==> config.mk <==
export PLATFORM = ihp-sg13g2
export DESIGN_NAME = fifo_vc_buffer
export DESIGN_NICKNAME = d
export VERILOG_FILES = /design/src/rtl/fifo_vc_buffer.sv
export SDC_FILE = /design/constraint.sdc
export NUM_CORES = 1
export LEC_CHECK = 0
export BUFFER_PORTS_ARGS = -buffer_cell sg13g2_buf_2
export CORE_MARGIN = 24
export CORE_UTILIZATION = 60
export CTS_BUF_LIST = sg13g2_buf_4 sg13g2_buf_8
export CTS_CLUSTER_SIZE = 8
export DETAILED_ROUTE_END_ITERATION = 6
export GPL_TIMING_DRIVEN = 0
export PLACE_DENSITY = 0.83
export SLEW_MARGIN = 20
export SYNTH_ARGS = -nofsm -noshare
export SYNTH_HDL_FRONTEND = slang
export SYNTH_SLANG_ARGS = --single-unit
==> constraint.sdc <==
create_clock -name clk -period 2.1 [get_ports clk]
set_clock_uncertainty 0.2 [all_clocks]
set_input_delay 0.315 -clock clk [delete_from_list [all_inputs] [get_ports clk]]
set_output_delay 0.315 -clock clk [all_outputs]
set_load 0.01 [all_outputs]
==> src/rtl/fifo_vc_buffer.sv <==
// fifo_vc_buffer: per-virtual-channel FIFO that sits on one output of the class demux.
// It holds words until the egress arbiter pops them and exposes occupancy flags
// for backpressure. Reset is asynchronous and active-low.
// Optional macro FIFO_ERR_STICKY_EN: when defined, fifo_error latches until reset;
// when undefined, fifo_error pulses for one cycle per offending request.
module fifo_vc_buffer #(
  parameter int DATA_WIDTH = 10,
  parameter int ADDR_WIDTH = 2,
  parameter int AF_THRESH  = 3,
  parameter int AE_THRESH  = 1
) (
  input  logic                  clk,
  input  logic                  reset,
  input  logic                  push,
  input  logic [DATA_WIDTH-1:0] data_in,
  input  logic                  pop,
  output logic [DATA_WIDTH-1:0] data_out,
  output logic                  data_valid,
  output logic                  full,
  output logic                  empty,
  output logic                  almost_full,
  output logic                  almost_empty,
  output logic [ADDR_WIDTH:0]   count,
  output logic                  fifo_error
);

  localparam int DEPTH = 1 << ADDR_WIDTH;
  localparam int CNT_W = ADDR_WIDTH + 1;

  logic [DATA_WIDTH-1:0] mem [DEPTH];
  logic [ADDR_WIDTH-1:0] wr_ptr;
  logic [ADDR_WIDTH-1:0] rd_ptr;

  logic push_ok;
  logic pop_ok;
  logic overflow;
  logic underflow;

  // Flags come only from the registered count so flow control never sees a
  // combinational path from this cycle's push/pop.
  assign full         = (count == CNT_W'(DEPTH));
  assign empty        = (count == '0);
  assign almost_full  = (count >= CNT_W'(AF_THRESH));
  assign almost_empty = (count <= CNT_W'(AE_THRESH));

  // A full FIFO can still take a word when a pop frees the slot in the same cycle;
  // an empty FIFO never serves a pop, even when a push arrives alongside it.
  assign pop_ok    = pop && !empty;
  assign push_ok   = push && (!full || pop);
  assign overflow  = push && full && !pop;
  assign underflow = pop && empty;

  // Storage array: written on accepted pushes only, never cleared by reset.
  always_ff @(posedge clk) begin
    if (push_ok) begin
      mem[wr_ptr] <= data_in;
    end
  end

  // Pointers, occupancy and the registered read port.
  always_ff @(posedge clk or negedge reset) begin
    if (!reset) begin
      wr_ptr     <= '0;
      rd_ptr     <= '0;
      count      <= '0;
      data_out   <= '0;
      data_valid <= 1'b0;
    end else begin
      if (push_ok) begin
        wr_ptr <= wr_ptr + 1'b1;
      end
      if (pop_ok) begin
        data_out   <= mem[rd_ptr];
        rd_ptr     <= rd_ptr + 1'b1;
        data_valid <= 1'b1;
      end else begin
        data_valid <= 1'b0;
      end
      if (push_ok && !pop_ok) begin
        count <= count + 1'b1;
      end else if (!push_ok && pop_ok) begin
        count <= count - 1'b1;
      end
    end
  end

  // Error flag for dropped pushes and rejected pops, sticky or pulsed by build option.
  always_ff @(posedge clk or negedge reset) begin
    if (!reset) begin
      fifo_error <= 1'b0;
    end else begin
`ifdef FIFO_ERR_STICKY_EN
      if (overflow || underflow) begin
        fifo_error <= 1'b1;
      end
`else
      fifo_error <= overflow || underflow;
`endif
    end
  end

endmodule
# ---- Word level (Yosys, flattened, before mapping)
# Memory sizes are Yosys's and may differ from the RTL's. A register that Yosys moved wholly into a read port is not among the register bits.
# Cells that the tools add are included.
dict set report totals {
  ramBits 40
  elab_cells 35
  in_bits 14
  out_inout_bits 19
  reg_bits 9
  mem_count 1
}
# name words width read_ports rd_ports_with_merged_regs wr line
set mem_list {}
lappend mem_list {mem 4 10 1 1 1 30} ;# logic [DATA_WIDTH-1:0] mem [DEPTH];
dict set report classes {
  reduce_logical 17
  muxes 5
  magnitude_cmp 2
  eq_ne 1
  add_sub_neg 4
}
# op count
set ops {}
lappend ops {{$logic_and 1x1->1} 7}
lappend ops {{$logic_not 1->1} 6}
lappend ops {{$mux 3} 2}
lappend ops {{$add 2x1->2 const B} 2}
lappend ops {{$add 3x1->3 const B} 1}
lappend ops {{$eq 3x3->1 const B} 1}
lappend ops {{$ge 3x2->1 const B} 1}
lappend ops {{$le 3x1->1 const B} 1}
lappend ops {{$logic_not 3->1} 1}
lappend ops {{$mux 1} 3}
lappend ops {{$sub 3x1->3 const B} 1}
lappend ops {{$logic_or 1x1->1} 2}
lappend ops {{$reduce_bool 2->1} 1}

# ---- Logic depth before layout (Yosys ltp)
# Gate-level depths: netlist (run 1).
dict set report depth {
  ltp_word 8
  mapped_depth 5
}

# ---- Least setup slack after synthesis (run 1)
# No wires, ideal clock.
dict set report synth_timing {
  path_kind {in2reg}
  start {input pop}
  end {register data_out[0] (read register of mem)}
  cell_stages 4
  setup_time_ns 0.122
  path_slack_ns 0.863
  t_arrival_ns 0.915
  cell_sequence {buf_2 nor2b_2 buf_2 mux2_1}
}
dict set report synth_between {
  elab_chain_len 1
}
# item line
set synth_rtl {}
lappend synth_rtl {{start: declaration} 16} ;# input logic pop,
lappend synth_rtl {{$logic_and 1x1->1} 48} ;# assign pop_ok = pop && !empty;
lappend synth_rtl {{named net pop_ok} 35} ;# logic pop_ok;
lappend synth_rtl {{end: declaration} 17} ;# output logic [DATA_WIDTH-1:0] data_out,
# The timed path passes the listed nets, and every way through them passes these cells.
# A chain may end at the register's enable or synchronous reset.

# ---- Worst setup path after layout (run 1)
dict set report layout_timing {
  start {register count[1]}
  end {memory mem[3][4]}
}
dict set report layout_between {
  elab_chain_len 6
}
# item line
set layout_rtl {}
lappend layout_rtl {{start: declaration} 23} ;# output logic [ADDR_WIDTH:0] count,
lappend layout_rtl {{start signal: assignment} 80} ;# count <= count + 1'b1;
lappend layout_rtl {{start signal: assignment} 82} ;# count <= count - 1'b1;
lappend layout_rtl {{$eq 3x3->1} 41} ;# assign full = (count == CNT_W'(DEPTH));
lappend layout_rtl {{$logic_not 1->1} 49} ;# assign push_ok = push && (!full || pop);
lappend layout_rtl {{$logic_or 1x1->1} 49}
lappend layout_rtl {{$logic_and 1x1->1} 49}
lappend layout_rtl {{$mux 1} 55} ;# if (push_ok) begin
lappend layout_rtl {{$mux 1 (implied by the code)} 56} ;# mem[wr_ptr] <= data_in;
lappend layout_rtl {{end: declaration} 30}
# No other way between the ends.

==> results.json, run 1 <==
{
  "crit_fanout": 8,
  "leakage_uw": 0.138,
  "crit_path_end_kind": "register",
  "comb_power_share_pct": 26.8,
  "yosysWarnings": 1,
  "syn_to_final_growth_pct": 25.7,
  "pwr-share-clk_pct": 19.3,
  "cts_root_buf": "buf_4",
  "startpoint_type": "register",
  "grt_overflow": 0,
  "clockBufferDepth": 2,
  "cp.buffers_inverters": 3,
  "crit_chain": "buf_1, nor2_2, nand3b_1, nand4_1, buf_8, buf_1, mux2_1",
  "setup_viol": 0,
  "irDropWorstVdd_mv": 5.58,
  "timing.fmax_mhz": 592,
  "min-delay-path-class": "in -> reg",
  "grt_pass1_vias": 1773,
  "drv_fanout": 1,
  "synth_top_area_share_pct": 60.7,
  "yosys.area_share.simple_pct": 6.14,
  "multi_input_area_sq_um": 1710,
  "critical-path-top-delay-family": "buffers and inverters",
  "status": "finished with violations",
  "synth_top_area_cell": "dfrbpq_1",
  "wl_metal4_um": 209,
  "criticalPathCategory": "reg -> reg",
  "synth_cell_type_count": 27,
  "synth_comb_area_leader": "multiplexers",
  "taps": 0,
  "cp.required_ns": 2.11,
  "clk_pin_slew_ns": 0.03,
  "grt_busiest_layer": "Metal2",
  "grt_setup_unrepaired": "no",
  "p_int_uw": 3660,
  "ys_seq_area_share_pct": 60.7,
  "layout.cells.most_common": "dfrbpq_1",
  "place_ws_ns": 0.344,
  "cts_made_buffers": 17,
  "vias_per_cell": 5.80,
  "grt_max_degree": 17,
  "arrival_ns": 1.70,
  "wl_per_cell_um": 27.4,
  "min_period_ns": 1.69,
  "slew_viol_final": 0,
  "fin_crit_sh_pct": 80.4,
  "p_seq_share_pct": 53.9,
  "p_sw_share_pct": 20.9,
  "synth_area_leaders": "dfrbpq_1, mux2_1, mux4_1, buf_4, nor2_1",
  "reg2reg_from": "count[1]",
  "placedCellCount": 259,
  "wl_metal2_um": 4370,
  "avgSynthCellArea_sq_um": 27.4,
  "clkSinkCount": 59,
  "layout.nets": 300,
  "cpPeakStageDelay_ns": 0.26,
  "max_slew_margin_pct": 83.8,
  "insertion_delay_ns": 0.33,
  "path_common_cell": "buf_1",
  "synth-xor-area-share_pct": 1.52,
  "fin_ws_ns": 0.412,
  "n_antenna_cell": 0,
  "core_sq_um": 7380,
  "stdcell_count": 289,
  "vias": 1677,
  "grt_pass1_wl_um": 12300,
  "synth-seq-cells": 59,
  "drive_gt1_share_pct": 20.4,
  "use_metal2_pct": 16.0,
  "cts_tree": "done",
  "p_switching_uw": 966,
  "most-common-layout-cells": "dfrbpq_1, mux2_1, tiehi",
  "maxCapViolations": 0,
  "antenna_found_initial": 0,
  "dp_hpwl_um": 5740,
  "synthMuxAreaShare_pct": 27.4,
  "drt-total-wl_um": 7910,
  "crit_start": "count[1]",
  "synthCells": 174,
  "grtUsagemetal3_pct": 8.87,
  "htree_levels": 4,
  "fillers": 260,
  "worstMarginPinSlew_ns": 0.406,
  "remaining_drc_errors": 0,
  "syn_area_sq_um": 4760,
  "synth-compound-area-share_pct": 0.877,
  "dr_wl_metal3_um": 3340,
  "fp.dieW_um": 137,
  "port_buffers": 32,
  "first_pass_iters": 4,
  "start_util_pct": 64.4,
  "die_area_sq_um": 18800,
  "hold_violations": 0,
  "finalSetupTns_ns": 0,
  "grt_usage_pct": 6.02,
  "violations": "max-fanout violations",
  "worstHoldStart": "data_in[2]",
  "critPathSlowestCell": "buf_1",
  "gp_congestion": 0.505,
  "antenna_left": 0,
  "synthFlopType": "dfrbpq_1",
  "regArea_sq_um": 2890,
  "rows": 22,
  "power.density_nw_per_um2": 773,
  "dieHeight_um": 137,
  "metal4_usage_pct": 0,
  "io_pins": 33,
  "drt_iter0_markers": 107
}
-- layer usage --
| layer | vias up | share of wire [%] |
|---|---|---|
| Metal5 | - | 0 |
| Metal4 | 0 | 2.6 |
| Metal3 | 39 | 42 |
| Metal2 | 759 | 55 |
| Metal1 | 879 | - |
-- worst paths after layout --
kind	depth (start not counted)	to	slack, ns
max in group asynchronous	3	data_out[0]	1.26
min	2	mem[3][2]	0.01
min in group asynchronous	2	wr_ptr[1]	0.12
max reg2reg	7	mem[3][4]	0.41
max	7	mem[3][4]	0.41
min reg2reg	1	data_out[3]	0.12
-- sequential cells by signal (all words and copies together), names as in the netlist --
name,flops
fifo_error,1
data_out,10
rd_ptr,2
mem,40
wr_ptr,2
data_valid,1
count,3
-- kinds of logic after synthesis --
family          Yosys count
flops                    59
mux                      61
other cells               1
buf+inv                  12
simple gates             32
xor+xnor                  5
compound gates            4
-- synth_stat cells (3+ instances only) --
cell type	count
buf_4	4
nand3_1	5
mux4_1	10
mux2_1	51
nor3_1	3
xnor2_1	3
nor2_1	7
dfrbpq_1	59
nand2_1	5
-- stage by stage --
step / hold slack [ns] / util [%] / power, uW / area (sq um)
after floorplan: 0.0795 / - / 3360 / 5040
after global placement: 0.0963 / 72.2 / 3660 / 5330
after detailed placement: 0.110 / 73.6 / 3740 / 5430
after CTS: 0.000314 / 80.8 / 4650 / 5970
after global routing: 0.00387 / 81.0 / 4830 / 5980
final: 0.00982 / 81.0 / 4620 / 5980
-- area by class of cell --
type,instances,area share [%]
buffer,10,2.30
clock buffer,17,6.55
clock inverter,5,0.455
inverter,2,0.182
multi-input combinational,102,28.6
sequential,59,48.3
tie,40,4.85
timing repair buffer,54,8.73
-- power by group through the flow --
stage	clock [uW]	combinational, uW	sequential, uW
2_1_floorplan	0	883	2480
3_3_place_gp	0	1160	2500
3_5_place_dp	0	1240	2510
4_1_cts	905	1250	2500
5_1_grt	948	1350	2540
6_report	892	1240	2490
-- what timing repair did --
action | CTS | global route
setup buffers | 0 | 0
endpoints found under the hold margin | 13 | 1
resized for setup | 0 | 0
hold buffers | 7 | 1
No activity file was read; power rests on OpenSTA's default activity.
==> inputs of run 2 (changes only) <==
--- a/config.mk
+++ b/config.mk
@@ -7,12 +7,12 @@
 export LEC_CHECK = 0
 export BUFFER_PORTS_ARGS = -buffer_cell sg13g2_buf_2
 export CORE_MARGIN = 24
-export CORE_UTILIZATION = 60
+export CORE_UTILIZATION = 53
 export CTS_BUF_LIST = sg13g2_buf_4 sg13g2_buf_8
 export CTS_CLUSTER_SIZE = 8
 export DETAILED_ROUTE_END_ITERATION = 6
 export GPL_TIMING_DRIVEN = 0
-export PLACE_DENSITY = 0.83
+export PLACE_DENSITY = 0.77
 export SLEW_MARGIN = 20
 export SYNTH_ARGS = -nofsm -noshare
 export SYNTH_HDL_FRONTEND = slang
==> constraint.sdc (replaced) <==
create_clock -name clk -period 1.4 [get_ports clk]
set_clock_uncertainty 0.2 [all_clocks]
set_input_delay 0.21 -clock clk [delete_from_list [all_inputs] [get_ports clk]]
set_output_delay 0.21 -clock clk [all_outputs]
set_load 0.01 [all_outputs]
==> run 2 against run 1 <==
  * The run still ends with max-fanout violations unresolved
  * Worst setup slack worse by 0.32 ns
  * Clock power grew 51%
  * Die area grew 8.5%
  * Core utilization decreased by 8.7 points
  * Largest power group unchanged
==> results.json, run 2 (synthesized netlist as in run 1, its figures left out) <==
{
  "max_slew_margin_pct": 89.2,
  "port_buffers": 32,
  "clk_pin_slew_ns": 0.03,
  "reg_top3": "mem x40, data_out x10, count x3",
  "htree_levels": 4,
  "hold_violations": 0,
  "worstMarginPinSlew_ns": 0.271,
  "violations": "max-fanout violations",
  "insertion_delay_ns": 0.33,
  "drive_gt1_share_pct": 24.9,
  "layout.cells.most_common": "dfrbpq_1",
  "criticalPathCategory": "reg -> reg",
  "vias": 1638,
  "clockBufferDepth": 2,
  "path_common_cell": "buf_8",
  "rows": 24,
  "multi_input_area_sq_um": 1720,
  "maxCapViolations": 0,
  "place_ws_ns": -0.304,
  "cts_tree": "done",
  "arrival_ns": 1.32,
  "grt_pass1_wl_um": 12300,
  "largest_register": "mem",
  "power.density_nw_per_um2": 1140,
  "drt-total-wl_um": 8040,
  "fin_crit_sh_pct": 93.7,
  "remaining_drc_errors": 0,
  "drv_fanout": 1,
  "gp_congestion": 0.480,
  "dieHeight_um": 143,
  "grt_pass1_vias": 1766,
  "antenna_found_initial": 0,
  "slew_viol_final": 0,
  "taps": 0,
  "startpoint_type": "register",
  "first_pass_iters": 4,
  "dp_hpwl_um": 5640,
  "status": "finished with violations",
  "largest_reg_flops": 40,
  "cts_made_buffers": 17,
  "min_period_ns": 1.31,
  "fp.dieW_um": 143,
  "irDropWorstVdd_mv": 12.0,
  "crit_fanout": 8,
  "most-common-layout-cells": "dfrbpq_1, mux2_1, tiehi",
  "wl_per_cell_um": 27.1,
  "crit_path_end_kind": "register",
  "grt_max_degree": 17,
  "fillers": 357,
  "critical-path-top-delay-family": "buffers and inverters",
  "cp.buffers_inverters": 4,
  "finalSetupTns_ns": 0,
  "core_sq_um": 8580,
  "timing.fmax_mhz": 762,
  "layout.nets": 308,
  "leakage_uw": 0.201,
  "drt_iter0_markers": 98,
  "grt_overflow": 0,
  "io_pins": 33,
  "cp.required_ns": 1.41,
  "fin_ws_ns": 0.0877,
  "regArea_sq_um": 2900,
  "cpPeakStageDelay_ns": 0.19,
  "start_util_pct": 55.5,
  "vias_per_cell": 5.52,
  "critPathSlowestCell": "dfrbpq_2",
  "min-delay-path-class": "in -> async",
  "die_area_sq_um": 20400,
  "cts_root_buf": "buf_4",
  "crit_chain": "buf_8, nor2_2, nand3b_1, buf_4, and4_1, buf_8, buf_8, mux2_1",
  "clkSinkCount": 59,
  "syn_to_final_growth_pct": 30.5,
  "setup_viol": 0,
  "antenna_left": 0,
  "n_antenna_cell": 0,
  "grt_usage_pct": 5.90
}
run 2: cell types whose count changed in the layout (fill, tap and decap cells not counted), sizes merged:
cell         previous run  this run
buf                    73        76
dlygate4sd3             8        13
run 2: power by group:
part / total (uW) / internal, uW / switching, uW
Clock: 1350 / 869 / 480
Sequential: 3750 / 3450 / 297
Combinational: 1970 / 1280 / 692
Total: 7070 / 5600 / 1470
run 2: layout make-up:
cell class / count / share of cell area, %
sequential: 59 / 46.6
multi-input combinational: 102 / 27.7
timing repair buffer: 62 / 11.8
clock buffer: 17 / 6.31
tie: 40 / 4.68
buffer: 10 / 2.22
clock inverter: 5 / 0.438
inverter: 2 / 0.175
run 2: final timing paths:
path	startpoint	to	slack, ns	cells after the start
worst min-delay path	reset	rd_ptr[0]	0.04	2
worst max-delay path	count[1]	mem[1][9]	0.09	8
max in group asynchronous	reset	count[0]	0.52	3
worst max register to register	count[1]	mem[1][9]	0.09	8
min in group clk	push	count[0]	0.06	5
worst min register to register	mem[3][8]	mem[3][8]	0.12	1
run 2: metrics by stage:
| stage | total power (uW) | std cells | hold slack [ns] | util (%) | instance area, sq um |
|---|---|---|---|---|---|
| after floorplan | 5040 | 213 | 0.0795 | - | 5040 |
| after global placement | 5500 | 245 | 0.0988 | 62.2 | 5330 |
| after CTS | 7030 | 295 | 0.00148 | 71.4 | 6120 |
| final | 7070 | 297 | 0.0383 | 72.4 | 6210 |
| after global routing | 7410 | 297 | 0.0255 | 72.4 | 6210 |
| after detailed placement | 5610 | 259 | 0.110 | 63.3 | 5430 |
run 2: layer usage:
metal | up-vias | global-route usage (%) | wire length, um
Metal1 | 888 | - | -
Metal5 | - | 0 | 0
Metal2 | 738 | 15.0 | 4360
Metal3 | 12 | 9.28 | 3610
Metal4 | 0 | 0 | 65
run 2: repair_timing:
| action | in CTS | in global routing |
|---|---|---|
| gates resized for setup | 14 | 12 |
| endpoints found under the setup margin | 43 | 41 |
| pin swaps | 0 | 1 |
| hold buffers | 13 | 0 |
| hold endpoints to repair | 43 | 0 |
| cloned | 0 | 0 |
| setup buffers | 1 | 2 |
==> inputs of run 3 (changes only) <==
--- a/config.mk
+++ b/config.mk
@@ -13,6 +13,7 @@
 export DETAILED_ROUTE_END_ITERATION = 6
 export GPL_TIMING_DRIVEN = 0
 export PLACE_DENSITY = 0.77
+export RECOVER_POWER = 100
 export SLEW_MARGIN = 20
 export SYNTH_ARGS = -nofsm -noshare
 export SYNTH_HDL_FRONTEND = slang
==> run 3 against run 2 <==
  * The flow still finishes with violations (max-fanout violations)
  * Routed wire length is essentially flat
  * Die area is the same
  * Combinational power is essentially flat
  * Count of clock-buffer cells in the layout is the same
  * Register-to-register slack is essentially flat
  * Cell area is essentially flat
  * Core utilization is essentially flat
  * Global-route usage is the same
  * Critical endpoint unchanged
  * Largest power group unchanged
==> results.json, run 3 (synthesized netlist as in run 1, its figures left out) <==
{
  "hold_violations": 0,
  "grt_pass1_wl_um": 12300,
  "status": "finished with violations",
  "antenna_left": 0,
  "leakage_uw": 0.200,
  "grt_max_degree": 17,
  "cp.required_ns": 1.41,
  "final_util_pct": 72.4,
  "most-common-layout-cells": "dfrbpq_1, mux2_1, tiehi",
  "drv_fanout": 1,
  "reg2reg_from": "count[1]",
  "wl_per_cell_um": 27.1,
  "reg_top3": "mem x40, data_out x10, count x3",
  "cts_root_buf": "buf_4",
  "design_area_sq_um": 6210,
  "first_pass_iters": 4,
  "drt_iter0_markers": 97,
  "clk_pin_slew_ns": 0.03,
  "fin_crit_sh_pct": 93.7,
  "insertion_delay_ns": 0.33,
  "clkSinkCount": 59,
  "worstHoldStart": "push",
  "layout.cells.most_common": "dfrbpq_1",
  "slew_viol_final": 0,
  "remaining_drc_errors": 0,
  "placedCellCount": 259,
  "layout.nets": 308,
  "min_delay_path_depth": 5,
  "vias_per_cell": 5.51,
  "min_period_ns": 1.31,
  "die_area_sq_um": 20400,
  "min-delay-path-class": "in -> reg",
  "port_buffers": 32,
  "vias": 1635,
  "grt_overflow": 0,
  "largest_reg_flops": 40,
  "drt-total-wl_um": 8040,
  "io_pins": 33,
  "irDropWorstVdd_mv": 12.0,
  "clockBufferDepth": 2,
  "core_sq_um": 8580,
  "finalPower_uw": 7070,
  "reg2reg_slack_ns": 0.09,
  "arrival_ns": 1.32,
  "grt_usage_pct": 5.90,
  "whs_endpoint": "count[0]",
  "start_util_pct": 55.5,
  "timing.fmax_mhz": 762,
  "criticalPathCategory": "reg -> reg",
  "crit_fanout": 8,
  "taps": 0,
  "largest_register": "mem",
  "stdcell_count": 297,
  "drive_gt1_share_pct": 24.6,
  "violations": "max-fanout violations",
  "dieHeight_um": 143,
  "ff2ff_path_depth": 8,
  "placedInstanceArea_sq_um": 5430,
  "grt_pass1_vias": 1766,
  "power.density_nw_per_um2": 1140,
  "htree_levels": 4,
  "cts_made_buffers": 17,
  "gp_congestion": 0.480,
  "fp.dieW_um": 143,
  "startpoint_type": "register",
  "worstMarginPinSlew_ns": 0.271,
  "syn_to_final_growth_pct": 30.4,
  "max_slew_margin_pct": 89.2,
  "r2r_end": "mem[1][9]",
  "n_antenna_cell": 0,
  "cts_tree": "done",
  "antenna_found_initial": 0,
  "dp_hpwl_um": 5640,
  "crit_path_end_kind": "register",
  "setup_viol": 0,
  "rows": 24,
  "maxCapViolations": 0
}
==> run 3: how the worst max path moves through the flow <==
stage	start	endpoint	slack (ns)	depth (start not counted)
floorplan	count[1]	mem[0][0]	0.21	5
global placement	pop	data_out[7]	0.06	5
detailed placement	pop	data_out[7]	-0.30	7
CTS	count[1]	mem[1][4]	0.008	8
global route	count[1]	mem[3][7]	-0.009	8
finish	count[1]	mem[1][9]	0.09	8
==> run 3: layer usage <==
metal	track usage, %	vias to the layer above	wire [um]
Metal5	0	-	0
Metal4	0	0	55
Metal3	9.28	10	3610
Metal2	15.0	737	4370
Metal1	-	888	-
==> run 3: worst max-delay path, stage by stage, from the launching register on <==
cell and delay (ns):
dfrbpq_2 0.19, buf_8 0.08, nor2_2 0.04, nand3b_1 0.06, buf_4 0.11, and4_1 0.19, buf_8 0.09, buf_8 0.08
mux2_1 0.16
==> run 3: timing repair <==
action / CTS / global route
setup buffers: 1 / 2
endpoints found under the hold margin: 43 / 0
setup endpoints to repair: 43 / 41
hold buffers: 13 / 0
pin swaps: 0 / 1
gates cloned: 0 / 0
gates resized for setup: 14 / 12
==> run 3: through the flow <==
stage	setup slack, ns	setup TNS [ns]	hold WS [ns]
after floorplan	0.213	0	0.0795
after global routing	-0.00861	-0.00861	0.0255
final	0.0877	0	0.0555
after detailed placement	-0.304	-8.65	0.110
after CTS	0.00758	0	0.00148
after global placement	0.0595	0	0.0988
==> run 3: where the power goes <==
part	internal [uW]	switching, uW
clock	869	480
combinational	1280	692
sequential	3450	298
total	5600	1470
==> run 3: final cells by class <==
cell class	instances	area [sq um]
plain buffers	10	138
multi-input cells	102	1720
inverters	2	10.9
flip-flops and latches	59	2900
tie cells	40	290
clock inverters	5	27.2
repair buffers	62	731
fillers	358	2370
clock buffers	17	392
